File: config.mk
export PLATFORM = asap7
export DESIGN_NAME = shift_mix
export DESIGN_NICKNAME = d
export VERILOG_FILES = /design/src/rtl/aes_pkg.sv /design/src/rtl/mix_single_column.sv /design/src/rtl/shift_mix.sv
export SDC_FILE = /design/constraint.sdc
export NUM_CORES = 1
export LEC_CHECK = 0
export ABC_CLOCK_PERIOD_IN_PS = 450
export BUFFER_PORTS_ARGS = -buffer_cell BUFx4_ASAP7_75t_R
export CORE_MARGIN = 1
export CORE_UTILIZATION = 50
export CORNER = TC
export DETAILED_ROUTE_END_ITERATION = 8
export MAX_ROUTING_LAYER = M5
export PLACE_DENSITY = 0.73
export SYNTH_ARGS = -nofsm -noshare
export SYNTH_HDL_FRONTEND = slang
export SYNTH_SLANG_ARGS = --single-unit
File: constraint.sdc
# times in ps, capacitances in fF
create_clock -name clk -period 450 [get_ports clk]
set_input_delay 90 -clock clk [delete_from_list [all_inputs] [get_ports clk]]
set_output_delay 90 -clock clk [all_outputs]
set_load 3 [all_outputs]
File: src/rtl/aes_pkg.sv
// Shared AES datapath definitions: FSM states, GF(2^8) helpers and
// column-major byte indexing used by ShiftRows/MixColumns and Substitute.
package aes_pkg;

    typedef enum logic [1:0] {
        IDLE   = 2'd0,
        MIX    = 2'd1,
        FINISH = 2'd2
    } state_t;

    localparam logic [7:0] RED_POLY = 8'h1B;
    localparam int         ROWS     = 4;

    function automatic logic [7:0] xtime(input logic [7:0] x);
        return {x[6:0], 1'b0} ^ (x[7] ? RED_POLY : 8'h00);
    endfunction

    function automatic logic [7:0] gmul3(input logic [7:0] x);
        return xtime(x) ^ x;
    endfunction

    // Byte k = 4c+r sits at data[127-8k -: 8]; 15-k is simply ~{c,r}.
    function automatic logic [6:0] byte_lsb(
        input logic [1:0] r,
        input logic [1:0] c
    );
        return {~c, ~r, 3'b000};
    endfunction

    function automatic logic [7:0] state_byte(
        input logic [127:0] s,
        input logic [1:0]   r,
        input logic [1:0]   c
    );
        return s[byte_lsb(r, c) +: 8];
    endfunction

endpackage

File: src/rtl/mix_single_column.sv
// MixColumns transform of one 32-bit state column (a0 in the top byte).
module mix_single_column
    import aes_pkg::*;
(
    input  logic [31:0] column,
    output logic [31:0] mixed
);

    logic [7:0] a0, a1, a2, a3;
    logic [7:0] b0, b1, b2, b3;

    assign a0 = column[31:24];
    assign a1 = column[23:16];
    assign a2 = column[15:8];
    assign a3 = column[7:0];

    assign b0 = xtime(a0) ^ gmul3(a1) ^ a2 ^ a3;
    assign b1 = a0 ^ xtime(a1) ^ gmul3(a2) ^ a3;
    assign b2 = a0 ^ a1 ^ xtime(a2) ^ gmul3(a3);
    assign b3 = gmul3(a0) ^ a1 ^ a2 ^ xtime(a3);

    assign mixed = {b0, b1, b2, b3};

endmodule

File: src/rtl/shift_mix.sv
// AES ShiftRows + iterative MixColumns round stage, one column per clock,
// with a bypass path for the final round.
module shift_mix
    import aes_pkg::*;
#(
    parameter int COLS = 4
) (
    input  logic         clk,
    input  logic         n_rst,
    input  logic         load,
    input  logic         bypass_mix,
    input  logic [127:0] data_in,
    output logic [127:0] data_out,
    output logic         busy,
    output logic         done
);

    state_t       state, state_n;
    logic [1:0]   col, col_n;
    logic [127:0] work, work_n;
    logic [127:0] out_n;
    logic         done_n;
    logic [127:0] shifted;
    logic [31:0]  col_word;
    logic [31:0]  col_mixed;

    always_comb begin
        shifted = '0;
        for (int c = 0; c < COLS; c++) begin
            for (int r = 0; r < ROWS; r++) begin
                shifted[byte_lsb(2'(r), 2'(c)) +: 8] =
                    state_byte(data_in, 2'(r), 2'(c + r));
            end
        end
    end

    // Column col occupies work[127-32*col -: 32], i.e. base 32*(3-col).
    assign col_word = work[{~col, 5'b0} +: 32];

    mix_single_column u_mix (
        .column (col_word),
        .mixed  (col_mixed)
    );

    always_comb begin
        state_n = state;
        col_n   = col;
        work_n  = work;
        out_n   = data_out;
        done_n  = 1'b0;
        unique case (state)
            IDLE: begin
                if (load) begin
                    work_n  = shifted;
                    col_n   = 2'd0;
                    state_n = bypass_mix ? FINISH : MIX;
                end
            end
            MIX: begin
                work_n[{~col, 5'b0} +: 32] = col_mixed;
                col_n = col + 2'd1;
                if (col == 2'(COLS - 1)) begin
                    state_n = FINISH;
                end
            end
            FINISH: begin
                out_n   = work;
                done_n  = 1'b1;
                state_n = IDLE;
            end
            default: begin
                state_n = IDLE;
            end
        endcase
    end

    always_ff @(posedge clk) begin
        if (!n_rst) begin
            state    <= IDLE;
            col      <= 2'd0;
            work     <= '0;
            data_out <= '0;
            done     <= 1'b0;
        end else begin
            state    <= state_n;
            col      <= col_n;
            work     <= work_n;
            data_out <= out_n;
            done     <= done_n;
        end
    end

    assign busy = (state != IDLE);

endmodule
---- Word level (Yosys, flattened, before mapping) ----
Index checks and enable logic that the tools add are counted.
cells by class
  add/subtract/negate cells ............... 2
  $mul .................................... 0
  div/mod/pow operators ................... 0
  $lt $le $gt $ge ......................... 0
  equal/unequal tests ..................... 5
  shifts and indexed selects .............. 3
  muxes and demuxes ....................... 14
  bitwise gates (word level) .............. 21
  reduce and logical (&&, ||, !) cells .... 5
operator list
  cell                                                                      count
  128-bit one-hot mux with 2 select lines                                   1
  8-bit XOR                                                                 19
  128-bit bitwise mux                                                       1
  128-bit two-way mux                                                       1
  32-bit by 9-bit variable shift with 128-bit output, first input constant  1
  128-bit by 8-bit indexed part select with 32-bit output                   1
  32-bit by 9-bit indexed part select with 128-bit output                   1
  5-bit two-way mux                                                         4
  7-bit negator with 9-bit output                                           1
  2-bit two-way mux                                                         4
  2-bit one-hot mux with 2 select lines                                     2
  8-bit by 5-bit XOR with 8-bit output                                      1
  2-bit == test, second input constant                                      2
  2-bit != test, second input constant                                      2
  2-bit AND reduction                                                       2
  2-bit nonzero test                                                        2
  2-bit by 1-bit adder with 2-bit output, second input constant             1
  2-bit by 1-bit == test with 1-bit output, second input constant           1
  2-bit logical NOT                                                         1
  2-bit NOT                                                                 1
  1-bit two-way mux                                                         1
storage, ports and cells
  register bits after elaboration ......... 261
  latch bits .............................. 0
  bits in writable memories ............... 0
  ROM bits ................................ 0
  bits of input ports ..................... 132
  output and inout bits ................... 130
  word-level logic and storage cells ...... 55
  memories ................................ 0

---- Depth between registers and ports, before layout ----
Gate-level depths: netlist of the first run.
  depth after elaboration ................. 11
  depth in mapped cells ................... 10
  gate-level depth less buffers ........... 7

---- Modules after synthesis ----
From an unflattened synthesis of the first run, not the netlist that was laid out.
second synthesis, totals
  cell total of the unflattened synthesis .. 1596
  area total of the unflattened synthesis .. 204.164 µm²
modules (own cells, without submodules)
  module             instances  cells each  area each (µm²)
  shift_mix          1          1485        185.793
  mix_single_column  1          111         18.371

---- Least setup slack after synthesis of the first run ----
Ideal clock, no wire load.
  path kind ............................... reg-to-reg
  start ................................... reg col[0]
  end ..................................... reg work[109]
  setup time .............................. 18.6 ps
  arrival time ............................ 306.7 ps
  data required time ...................... 431.4 ps
  setup slack ............................. 124.6 ps
  stages on the path, launching flop included .. 9
  path buffers ............................ 1
  path through ............................ DFFHQNx1 INVx1 BUFx3 OA211x2 NOR2x1 XNOR2x2 XOR2x2 XNOR2x1 AO22x2
between the ends
  longest elaborated chain between the ends .. 11
  elaborated cells between the ends (all ways) .. 31
  classes of those cells .................. add/sub (1); shift (3); mux (6); bitwise (21)
RTL lines
  what                                                               line                                              source
  from (decl)                                                        shift_mix.sv:19                                   logic [1:0] col, col_n;
  from (signal assigned)                                             shift_mix.sv:86                                   col <= col_n;
  2-bit NOT (*)                                                      shift_mix.sv:38, shift_mix.sv:60
  128-bit by 8-bit indexed part select with 32-bit output            shift_mix.sv:38                                   assign col_word = work[{~col, 5'b0} +: 32];
  5-bit two-way mux                                                  aes_pkg.sv:15                                     return {x[6:0], 1'b0} ^ (x[7] ? RED_POLY : 8'h00);
  8-bit XOR or 8-bit by 5-bit XOR with 8-bit output (tied branches)  aes_pkg.sv:15
  8-bit XOR                                                          aes_pkg.sv:19                                     return xtime(x) ^ x;
  8-bit XOR (on tied branches) (3 in a row)                          mix_single_column.sv:20, mix_single_column.sv:17
  32-bit by 9-bit indexed part select with 128-bit output            shift_mix.sv:60                                   work_n[{~col, 5'b0} +: 32] = col_mixed;
  128-bit bitwise mux (*)                                            shift_mix.sv:60
  128-bit one-hot mux with 2 select lines (*)                        shift_mix.sv:51                                   unique case (state)
  to (signal assigned)                                               shift_mix.sv:87                                   work <= work_n;
  to (decl)                                                          shift_mix.sv:20                                   logic [127:0] work, work_n;
Mark *: on every way between the ends. The rest lies on a longest branch, timed or not.
A chain may end at the register's enable or synchronous reset.

---- Worst setup path in the final report of the first run ----
  start ................................... reg state[1]
  end ..................................... out busy
between the ends
  longest elaborated chain between the ends .. 1
RTL lines
  what                    line             source
  from (decl)             shift_mix.sv:18  state_t state, state_n;
  from (signal assigned)  shift_mix.sv:85  state <= state_n;
  2-bit nonzero test      shift_mix.sv:93  assign busy = (state != IDLE);
  to (decl)               shift_mix.sv:14  output logic busy,
Every way passes these cells.

==> run_results.csv, run 1 <==
group,metric,value,unit
setup_path,ff2ff_setup_slack,51,ps
setup_path,worstSetupStartpointType,"flop",
global_routing,global_route.overflow_total,0,
global_routing,grt_first_pass_wirelength,8.422,mm
global_routing,gr-usage-m2,0.3128,
global_routing,largest_net_degree_at_the_start_of_global_routing,206,
cts,cts.repair.resized,0,
final_layout,post_layout_nonfiller_instances,1992,
routing,route.detailed.wl_per_inst,2.869,um
timing,finalHoldViolations,0,
timing,setup_total_negative_slack,0,ps
setup_path,criticalPathCategory,"reg2out",
routing,dr.first_iter.drc_count,504,
cts,cts-hold-fix-buffers,0,
routing,detailroute.via_count,15860,
global_routing,grt_util_m4,0.04649,
cts,clk_latency,99,ps
routing,m2_length,2.097,mm
placed_design,gp_congestion,0.7166,
routing,detailedRoute.firstPassIterationCount,4,
min_path,min_to,"state[1]",
job,drv.max_cap_violation_count,0,
cts,ctsHtreeMaxLevel,2,
die,effective_utilization_at_floorplan,0.5094,
global_routing,busiest_layer,"M2",
power,power_density,9670,nW/um^2
min_path,hold_crit_path_type,"in2reg",
timing,slew_headroom,0.1604,
timing,setup_clock_skew_after_layout,7.390,ps
die,die_width,22.30,um
synthesis,synth_common_cells,"INVx1_ASAP7_75t_R (263), DFFHQNx1_ASAP7_75t_R (261), OA211x2_ASAP7_75t_R (224), AO21x1_ASAP7_75t_R (133), OR3x1_ASAP7_75t_R (130)",
cts,path_clk_slew,14,ps
final_layout,areaGrowthSynthToFinish,15.12,%
die,floorplan.rows,74,
synthesis,yosys_most_used_dff,"DFFHQNx1_ASAP7_75t_R",
synthesis,synth_area_per_cell,0.1254,um^2
min_path,timing.hold.worst.start,"bypass_mix",
timing,worst-slew-pin-transition,268.7,ps
die,die_height,22.30,um
global_routing,use_m3,0.2650,
die,core_region_area,404.6,um^2
synthesis,synth_nets,1775,
cts,tritoncts,"built",
cts,clock_path_buffers,3,
synthesis,sequential_area_share_after_synthesis,0.3693,
final_layout,layout-drive-gt1-share,0.4273,
cts,cts_buffers,34,
synthesis,synth-warning-count,1,
placed_design,hpwlAfterDp,4.193,mm
setup_path,crit_start,"state[1]",
final_layout,insertedDiodeCount,0,
synthesis,post_synth_instance_area,206.1,um^2
run_status,status,"finished, final reports clean",
routing,remaining_drc_errors,0,
routing,via_per_inst,7.963,
synthesis,synthDistinctLibCells,25,
global_routing,grt_use_total,0.1760,
power,peakVddDrop,3241,uV
synthesis,yosys.cell_count.top_type,"INVx1_ASAP7_75t_R",
routing,routed-wl-m4,696,um
min_path,hold_depth,2,
placed_design,buffer_ports.inserted,261,
setup_path,worstReg2RegStart,"col[1]",
routing,route.m3.wl,2.698,mm
placed_design,place.detailed.instances,1934,
setup_path,critical_path_peak_fanout,50,
power,p_leak,0.2306,uW
setup_path,timing.reg2reg.worst_path_depth,8,
placed_design,post_placement_cell_area,229.0,um^2
timing,fin_crit,424.2,ps
timing,rsz0062_at_grt,"false",
synthesis,async_flop_share,0,
cts,postCtsSetupRepairBufs,0,
synthesis,yosysTopAreaCell,"DFFHQNx1_ASAP7_75t_R",
timing,fmax,2357,MHz
die,floorplan.die_area,497.4,um^2
die,ios,262,
setup_path,worst_ep_required_time,360,ps
final_layout,fin_area,237.3,um^2
setup_path,end_kind,"output port",
synthesis,synthTopCellsByArea,"DFFHQNx1_ASAP7_75t_R (37%), OA211x2_ASAP7_75t_R (13%), AO22x2_ASAP7_75t_R (6.4%)",
synthesis,synthDominantCellAreaShare,0.3693,
synthesis,synthesis.instances,1643,
routing,totalWireLength,5.715,mm
timing,timing_max_transition_violations_final,0,
global_routing,first_global_vias,14230,
routing,drtAntennaViolNets,0,
cts,numClockSinks,261,
setup_path,timing.critical_path.arrival,334,ps
cts,cts_root_buffer,"BUFx4_ASAP7_75t_R",
timing,layout_worst_path_cycle_share,0.9427,
synthesis,postSynthRegisterBits,261,
final_layout,finish.net_count,1954,
timing,setup_viol,0,
setup_path,timing.rr.end,"work[91]",
-- power breakdown --
group	switching (uW)	internal [uW]
Clock	253	335
Combinational	470	413
Sequential	37.0	786
-- area by class of cell --
| type | count | area, um^2 |
|---|---|---|
| Clock buffer | 57 | 8.238 |
| Clock inverter | 1 | 0.07290 |
| Fill cell | 2196 | 167.3 |
| Inverter | 263 | 11.53 |
| Multi-Input combinational cell | 973 | 107.0 |
| Sequential cell | 261 | 76.17 |
| Tap cell | 148 | 4.316 |
| Timing Repair Buffer | 289 | 29.92 |
-- per-layer routing --
layer | vias to the layer above | part of all wire
M2 | 8512 | 0.37
M3 | 1251 | 0.47
M5 | 0 | 0.039
M4 | 213 | 0.12
M6 | 0 | 0
M1 | 5887 | -
M7 | - | 0
-- flip-flops by register name, summed over array words and instances (netlist names) --
name / flops
done: 1
data_out: 128
col: 2
state: 2
work: 128
-- critical path, cell delays in order, from the launching register on --
cell and delay [ps]:
DFFHQNx3_ASAP7_75t_R 76, BUFx6f_ASAP7_75t_R 33, BUFx3_ASAP7_75t_R 56, NAND2x1_ASAP7_75t_R 25, BUFx4_ASAP7_75t_R 33
-- through the flow --
| step | utilization | setup slack (ps) | hold WS [ps] | power (uW) |
|---|---|---|---|---|
| 2_1_floorplan | - | 124.6 | 78.93 | 1520 |
| 3_3_place_gp | 0.5659 | 75.62 | 75.60 | 1717 |
| 3_5_place_dp | 0.5659 | 74.27 | 75.58 | 1719 |
| 4_1_cts | 0.5864 | 18.54 | 28.07 | 2289 |
| 5_1_grt | 0.5864 | 8.202 | 23.53 | 2351 |
| 6_report | 0.5864 | 25.78 | 32.68 | 2294 |
-- layout by cell type, fill, tap and decap left out --
cell and instances:
BUFx4_ASAP7_75t_R 265, OA211x2_ASAP7_75t_R 224, BUFx4f_ASAP7_75t_R 11, NOR2x1_ASAP7_75t_R 22
OR3x1_ASAP7_75t_R 130, OA21x2_ASAP7_75t_R 37, XOR2x1_ASAP7_75t_R 6, BUFx10_ASAP7_75t_R 6
DFFHQNx1_ASAP7_75t_R 259, XNOR2x2_ASAP7_75t_R 48, AO22x2_ASAP7_75t_R 90, BUFx6f_ASAP7_75t_R 8
AO22x1_ASAP7_75t_R 6, DFFHQNx3_ASAP7_75t_R 2, XOR2x2_ASAP7_75t_R 20, NOR2x2_ASAP7_75t_R 13
OAI21x1_ASAP7_75t_R 2, INVx3_ASAP7_75t_R 2, BUFx2_ASAP7_75t_R 8, INVx1_ASAP7_75t_R 262
XNOR2x1_ASAP7_75t_R 33, BUFx8_ASAP7_75t_R 30, BUFx3_ASAP7_75t_R 17, AO21x2_ASAP7_75t_R 1
AND3x1_ASAP7_75t_R 100, AND2x2_ASAP7_75t_R 5, AND4x1_ASAP7_75t_R 4, AO21x1_ASAP7_75t_R 132
NAND2x1_ASAP7_75t_R 99, BUFx5_ASAP7_75t_R 1, OAI22x1_ASAP7_75t_R 1
-- cell families after synthesis --
family,count (synthesis),share of synthesized area
and+or+nand+nor,373,0.1623
DFF,261,0.3693
AOI/OAI and AO/OA,493,0.2709
buffers and inverters,409,0.1116
xor gates and xnor gates,107,0.08602
-- worst max-delay path by stage --
stage	end	slack [ps]	depth (start not counted)
floorplan	work[109]	125	8
global placement	work[123]	76	8
detailed placement	work[123]	74	8
CTS	busy	19	4
global route	busy	8	4
finish	busy	26	4
(Power assumes the default switching activity.)
==> run 2: changes to the inputs <==
--- a/config.mk
+++ b/config.mk
@@ -8,11 +8,11 @@
 export ABC_CLOCK_PERIOD_IN_PS = 450
 export BUFFER_PORTS_ARGS = -buffer_cell BUFx4_ASAP7_75t_R
 export CORE_MARGIN = 1
-export CORE_UTILIZATION = 50
+export CORE_UTILIZATION = 45
 export CORNER = TC
 export DETAILED_ROUTE_END_ITERATION = 8
 export MAX_ROUTING_LAYER = M5
-export PLACE_DENSITY = 0.73
+export PLACE_DENSITY = 0.67
 export SYNTH_ARGS = -nofsm -noshare
 export SYNTH_HDL_FRONTEND = slang
 export SYNTH_SLANG_ARGS = --single-unit
==> run 2 against run 1 <==
Power down 3.2%. Design area down 1.0%. Worst setup slack improved by 0.66 ps. Sequential share of layout area increased by 0.32 points. Fmax up 0.16%. Routed wire length is 3.6% higher. Flip-flop and latch count did not move. Clock-buffer cell count down 33. Critical path type is now reg2reg. Critical endpoint is now work[113].
==> run_results.csv, run 2 (synthesis gave the netlist of run 1 again) <==
group,metric,value,unit
run_status,status,"finished, final reports clean",
final_layout,n_fill_cell,2374,
global_routing,global_route.overflow_total,0,
power,clockPowerShare,0.234,
final_layout,biggestRegsByFlops,"data_out x128, work x128",
die,core_region_area,449.2,um^2
power,peakVddDrop,4400,uV
cts,cts_buffers,16,
routing,route.detailed.wl_per_inst,3.017,um
setup_path,worstReg2RegStart,"col[1]",
global_routing,grt_use_total,0.1626,
power,sequentialPowerShare,0.370,
timing,rsz0062_at_grt,"false",
cts,tritoncts,"built",
timing,layout_worst_path_cycle_share,0.9412,
setup_path,worst_ep_required_time,519,ps
routing,detailroute.via_count,15700,
setup_path,timing.critical_path.slowest_cell_delay,92,ps
min_path,timing.hold.worst.start,"bypass_mix",
power,p_leak,0.2288,uW
cts,cts-hold-fix-buffers,0,
routing,totalWireLength,5.919,mm
die,ios,262,
setup_path,critical_path.top_delay_family,"XOR/XNOR gates",
routing,via_per_inst,8.002,
routing,drtAntennaViolNets,0,
cts,ctsHtreeMaxLevel,1,
timing,timing_max_transition_violations_final,0,
setup_path,cpMaxStageDelayCell,"DFFHQNx3_ASAP7_75t_R",
global_routing,grt_first_pass_wirelength,8.593,mm
routing,dr.first_iter.drc_count,399,
die,floorplan.die_area,547.6,um^2
power,switchingPower,750.6,uW
setup_path,timing.critical_path.arrival,493,ps
timing,final_worst_setup_slack,26.44,ps
global_routing,largest_net_degree_at_the_start_of_global_routing,131,
final_layout,areaGrowthSynthToFinish,13.97,%
cts,path_clk_slew,18,ps
routing,detailedRoute.firstPassIterationCount,7,
power,switching_share_of_power,0.3380,
cts,cts.repair.resized,0,
min_path,min_to,"state[1]",
job,drv.max_cap_violation_count,0,
timing,setup_total_negative_slack,0,ps
setup_path,ff2ff_setup_slack,26,ps
cts,numClockSinks,261,
final_layout,fin_area,234.9,um^2
final_layout,finish.net_count,1931,
die,die_height,23.40,um
die,effective_utilization_at_floorplan,0.4588,
placed_design,gp_congestion,0.6907,
setup_path,end_kind,"flop",
cts,clk_latency,88,ps
setup_path,timing.reg2reg.worst_path_depth,8,
setup_path,critical_path_peak_fanout,68,
placed_design,post_placement_cell_area,228.9,um^2
routing,remaining_drc_errors,0,
power,power,2221,uW
final_layout,insertedDiodeCount,0,
setup_path,worstSetupStartpointType,"flop",
placed_design,post-place-ws,64.24,ps
min_path,hold_depth,2,
cts,cts_root_buffer,"BUFx8_ASAP7_75t_R",
final_layout,layout-drive-gt1-share,0.4153,
timing,fin_crit,423.6,ps
die,die_width,23.40,um
setup_path,timing.critical_path.cells,"BUFx24, NAND2x1, OA211x2, NOR2x1, XOR2x1, XNOR2x2, XNOR2x1, AO22x2",
global_routing,first_global_vias,13940,
placed_design,hpwlAfterDp,4.297,mm
timing,worst-slew-pin-transition,240.4,ps
timing,setup_clock_skew_after_layout,9.692,ps
placed_design,buffer_ports.inserted,261,
timing,setup_viol,0,
setup_path,timing.rr.end,"work[113]",
min_path,hold_crit_path_type,"in2reg",
setup_path,criticalPathCategory,"reg2reg",
final_layout,layout_commonest_cell,"INVx1_ASAP7_75t_R",
power,power.share.combinational,0.396,
power,power.internal,1470,uW
final_layout,final_cell_mix,"INVx1_ASAP7_75t_R (262), BUFx4_ASAP7_75t_R (260), DFFHQNx1_ASAP7_75t_R (259), OA211x2_ASAP7_75t_R (224), AO21x1_ASAP7_75t_R (132)",
setup_path,cp_num_buf_inv,1,
cts,clock_path_buffers,3,
setup_path,crit_start,"col[1]",
timing,finalHoldViolations,0,
die,floorplan.rows,78,
power,power_density,9455,nW/um^2
timing,fmax,2361,MHz
timing,slew_headroom,0.2489,
cts,postCtsSetupRepairBufs,0,
-- run 2: worst max path at each step --
| stage | end | depth (start not counted) |
|---|---|---|
| 5_1_grt | busy | 3 |
| 6_report | work[113] | 8 |
| 2_1_floorplan | work[109] | 8 |
| 3_3_place_gp | work[113] | 8 |
| 3_5_place_dp | work[115] | 8 |
| 4_1_cts | busy | 3 |
-- run 2: final cells by class --
class,instances,area (um^2),share of cell area
repair buffers,284,29.60,0.1260
flip-flops and latches,261,76.17,0.3243
inverters,263,11.53,0.04910
multi-input cells,973,107.0,0.4556
clock buffers,24,5.963,0.02539
well taps,156,4.549,0.01937
clock inverters,1,0.07290,0.0003103
-- run 2: layer usage --
layer / track usage / wire [um] / vias to the layer above
M1: - / - / 5832
M2: 0.2999 / 2246 / 8565
M3: 0.2483 / 2808 / 1108
M4: 0.03166 / 628 / 195
M5: 0.02904 / 235 / 0
M6: - / 0 / 0
M7: - / 0 / -
-- run 2: stage by stage --
step / instances / hold WS (ps) / util
finish: 1962 / 44.35 / 0.5229
global route: 1962 / 40.43 / 0.5229
CTS: 1962 / 41.14 / 0.5229
detailed placement: 1937 / 75.40 / 0.5095
global placement: 1937 / 75.67 / 0.5095
floorplan: 1643 / 78.93 / -
-- run 2: power by group through the flow --
stage	registers (uW)	logic, uW	clock network [uW]
final	822	880	519
after global routing	823	908	539
after CTS	824	877	520
after detailed placement	845	872	0
after global placement	846	869	0
after floorplan	836	684	0
==> run 3: changes to the inputs <==
--- a/config.mk
+++ b/config.mk
@@ -5,13 +5,13 @@
 export SDC_FILE = /design/constraint.sdc
 export NUM_CORES = 1
 export LEC_CHECK = 0
+export ABC_AREA = 1
 export ABC_CLOCK_PERIOD_IN_PS = 450
 export BUFFER_PORTS_ARGS = -buffer_cell BUFx4_ASAP7_75t_R
 export CORE_MARGIN = 1
 export CORE_UTILIZATION = 45
 export CORNER = TC
 export DETAILED_ROUTE_END_ITERATION = 8
-export MAX_ROUTING_LAYER = M5
 export PLACE_DENSITY = 0.67
 export SYNTH_ARGS = -nofsm -noshare
 export SYNTH_HDL_FRONTEND = slang
==> run 3 against run 2 <==
Routed wire length up 8.1%. Area after synthesis up 13%. Register-to-register slack worse by 23 ps. Critical endpoint is now work[58]. Largest cell class unchanged. Highest routed layer unchanged.
==> run_results.csv, run 3 <==
group,metric,value,unit
run_status,status,"finished, final reports clean",
final_layout,insertedDiodeCount,0,
cts,cts.repair.resized,0,
routing,detailedRoute.firstPassIterationCount,4,
placed_design,post_placement_cell_area,257.3,um^2
setup_path,timing.critical_path.cells,"BUFx6f, OAI21x1, NOR2x1, NOR2x2, XOR2x2, XOR2x1, XOR2x2, NAND2x1, AOI21x1",
min_path,hold_crit_path_type,"in2reg",
power,power_density,9430,nW/um^2
routing,detailroute.via_count,17200,
synthesis,post_synth_instance_area,231.9,um^2
routing,via_per_inst,7.536,
setup_path,end_kind,"flop",
final_layout,fin_area,265.1,um^2
timing,layout_worst_path_cycle_share,0.9918,
timing,fin_crit,446.3,ps
global_routing,first_global_vias,15820,
final_layout,multiInputGateArea,130.8,um^2
final_layout,areaGrowthSynthToFinish,14.30,%
routing,drtAntennaViolNets,0,
die,effective_utilization_at_floorplan,0.4574,
synthesis,postSynthRegisterBits,261,
timing,worst-slew-pin-transition,279.1,ps
placed_design,post-place-ws,48.14,ps
cts,path_clk_slew,20,ps
global_routing,grt_use_total,0.1239,
synthesis,synthesis.instances,1916,
synthesis,synthTopCellsByArea,"DFFHQNx1_ASAP7_75t_R (33%), AOI21x1_ASAP7_75t_R (12%), NAND2x1_ASAP7_75t_R (7.5%)",
setup_path,worstSetupStartpointType,"flop",
cts,ctsHtreeMaxLevel,1,
min_path,timing.hold.worst.start,"data_in[72]",
placed_design,buffer_ports.inserted,261,
timing,finalHoldWorstSlack,33.01,ps
routing,totalWireLength,6.397,mm
timing,setup_clock_skew_after_layout,9.141,ps
timing,setup_viol,0,
synthesis,synth-warning-count,1,
synthesis,yosysTopAreaCell,"DFFHQNx1_ASAP7_75t_R",
global_routing,grt_first_pass_wirelength,9.414,mm
synthesis,yosys.cell_count.top_type,"INVx1_ASAP7_75t_R",
cts,tritoncts,"built",
die,core_region_area,507.0,um^2
die,ios,262,
final_layout,final_util,0.5228,
cts,cts_root_buffer,"BUFx8_ASAP7_75t_R",
placed_design,hpwlAfterDp,4.989,mm
timing,final_worst_setup_slack,3.704,ps
synthesis,yosys_most_used_dff,"DFFHQNx1_ASAP7_75t_R",
synthesis,async_flop_share,0,
routing,route.detailed.wl_per_inst,2.803,um
cts,numClockSinks,261,
setup_path,critical_path_peak_fanout,64,
synthesis,sequential_area_share_after_synthesis,0.3281,
setup_path,timing.critical_path.arrival,513,ps
final_layout,layout_commonest_cell,"INVx1_ASAP7_75t_R",
cts,cts-hold-fix-buffers,0,
setup_path,timing.critical_path.slowest_cell_delay,76,ps
power,p_leak,0.2410,uW
cts,postCtsSetupRepairBufs,0,
setup_path,cpMaxStageDelayCell,"DFFHQNx3_ASAP7_75t_R",
die,die_width,24.70,um
final_layout,layout-drive-gt1-share,0.2925,
die,floorplan.die_area,610.2,um^2
power,peakVddDrop,3524,uV
synthesis,synthDominantCellAreaShare,0.3281,
routing,remaining_drc_errors,0,
cts,clk_latency,87,ps
synthesis,synth_nets,2048,
timing,fmax,2241,MHz
final_layout,final_cell_mix,"INVx1_ASAP7_75t_R (311), BUFx4_ASAP7_75t_R (261), DFFHQNx1_ASAP7_75t_R (259), AOI21x1_ASAP7_75t_R (242), NAND2x1_ASAP7_75t_R (200)",
setup_path,criticalPathCategory,"reg2reg",
timing,timing_max_transition_violations_final,0,
timing,setup_total_negative_slack,0,ps
setup_path,crit_start,"col[0]",
cts,clock_path_buffers,3,
job,drv.max_cap_violation_count,0,
timing,finalHoldViolations,0,
final_layout,seq_area,76.15,um^2
final_layout,n_fill_cell,2795,
setup_path,critical_path.top_delay_family,"XOR/XNOR gates",
setup_path,cp_num_buf_inv,1,
final_layout,biggestRegsByFlops,"data_out x128, work x128",
final_layout,finish.net_count,2238,
setup_path,worst_ep_required_time,517,ps
die,die_height,24.70,um
die,floorplan.rows,83,
synthesis,synthDistinctLibCells,27,
setup_path,critical_path.most_common_cell,"XOR2x2_ASAP7_75t_R",
timing,rsz0062_at_grt,"false",
synthesis,synth_common_cells,"INVx1_ASAP7_75t_R (314), DFFHQNx1_ASAP7_75t_R (261), AOI21x1_ASAP7_75t_R (242), NAND2x1_ASAP7_75t_R (200), NOR2x1_ASAP7_75t_R (170)",
synthesis,synth_area_per_cell,0.1211,um^2
setup_path,worstReg2RegStart,"col[0]",
cts,cts_buffers,17,
placed_design,gp_congestion,0.6127,
global_routing,global_route.overflow_total,0,
global_routing,largest_net_degree_at_the_start_of_global_routing,129,
routing,dr.first_iter.drc_count,369,
timing,slew_headroom,0.1278,
-- run 3: cell types whose count changed in the layout (fill, tap and decap cells not counted), moves of 58 or more --
| cell | delta |
|---|---|
| OR3x1_ASAP7_75t_R | -128 |
| OAI21x1_ASAP7_75t_R | +148 |
| NAND2x1_ASAP7_75t_R | +101 |
| XOR2x2_ASAP7_75t_R | +58 |
| AND3x1_ASAP7_75t_R | -67 |
| AOI21x1_ASAP7_75t_R | +242 |
| AO22x2_ASAP7_75t_R | -90 |
| OA211x2_ASAP7_75t_R | -95 |
| NOR2x1_ASAP7_75t_R | +148 |
-- run 3: path summary, 6_finish.rpt --
kind / endpoint / slack (ps) / depth (start not counted)
min: work[8] / 33 / 3
min reg2reg: work[13] / 67 / 2
max reg2reg: work[58] / 4 / 9
max: work[58] / 4 / 9
-- run 3: cell families (layout without fill, tap and decap cells) --
group,Yosys count,count (layout),share of synthesized area
AOI/OAI and AO/OA,669,669,0.3228
xor gates and xnor gates,94,94,0.06531
buffers and inverters,448,648,0.1079
DFF,261,261,0.3281
and+or+nand+nor,444,444,0.1759
-- run 3: where the power goes --
part / internal, uW / total (uW) / switching (uW)
Combinational: 423 / 1020 / 600
Sequential: 789 / 857 / 68.1
Clock: 357 / 620 / 262
-- run 3: worst reg2reg max path, delay by kind of cell (launching register included) --
family	cells	stage delay [ps]
simple gates	3	73
buf+inv	1	52
xor+xnor	3	111
compound gates	2	114
flops	1	76
-- run 3: stage by stage --
stage,cells,total power [uW]
after floorplan,1916,1696
after global placement,2253,1888
after detailed placement,2253,1895
after CTS,2282,2501
after global routing,2282,2562
final,2282,2500
-- run 3: per-layer routing --
metal / global-route usage / up-vias / wire (um)
M3: 0.2616 / 1012 / 3183
M5: 0.03413 / 0 / 276
M6: 0 / 0 / 0
M2: 0.2805 / 9442 / 2403
M1: - / 6537 / -
M7: 0 / - / 0
M4: 0.02504 / 207 / 534
-- run 3: layout make-up --
| class | count | share of cell area |
|---|---|---|
| clock buffer | 26 | 0.02805 |
| clock inverter | 3 | 0.001430 |
| inverter | 318 | 0.05307 |
| multi-input combinational | 1207 | 0.4934 |
| sequential | 261 | 0.2872 |
| tap | 166 | 0.01826 |
| timing repair buffer | 301 | 0.1185 |
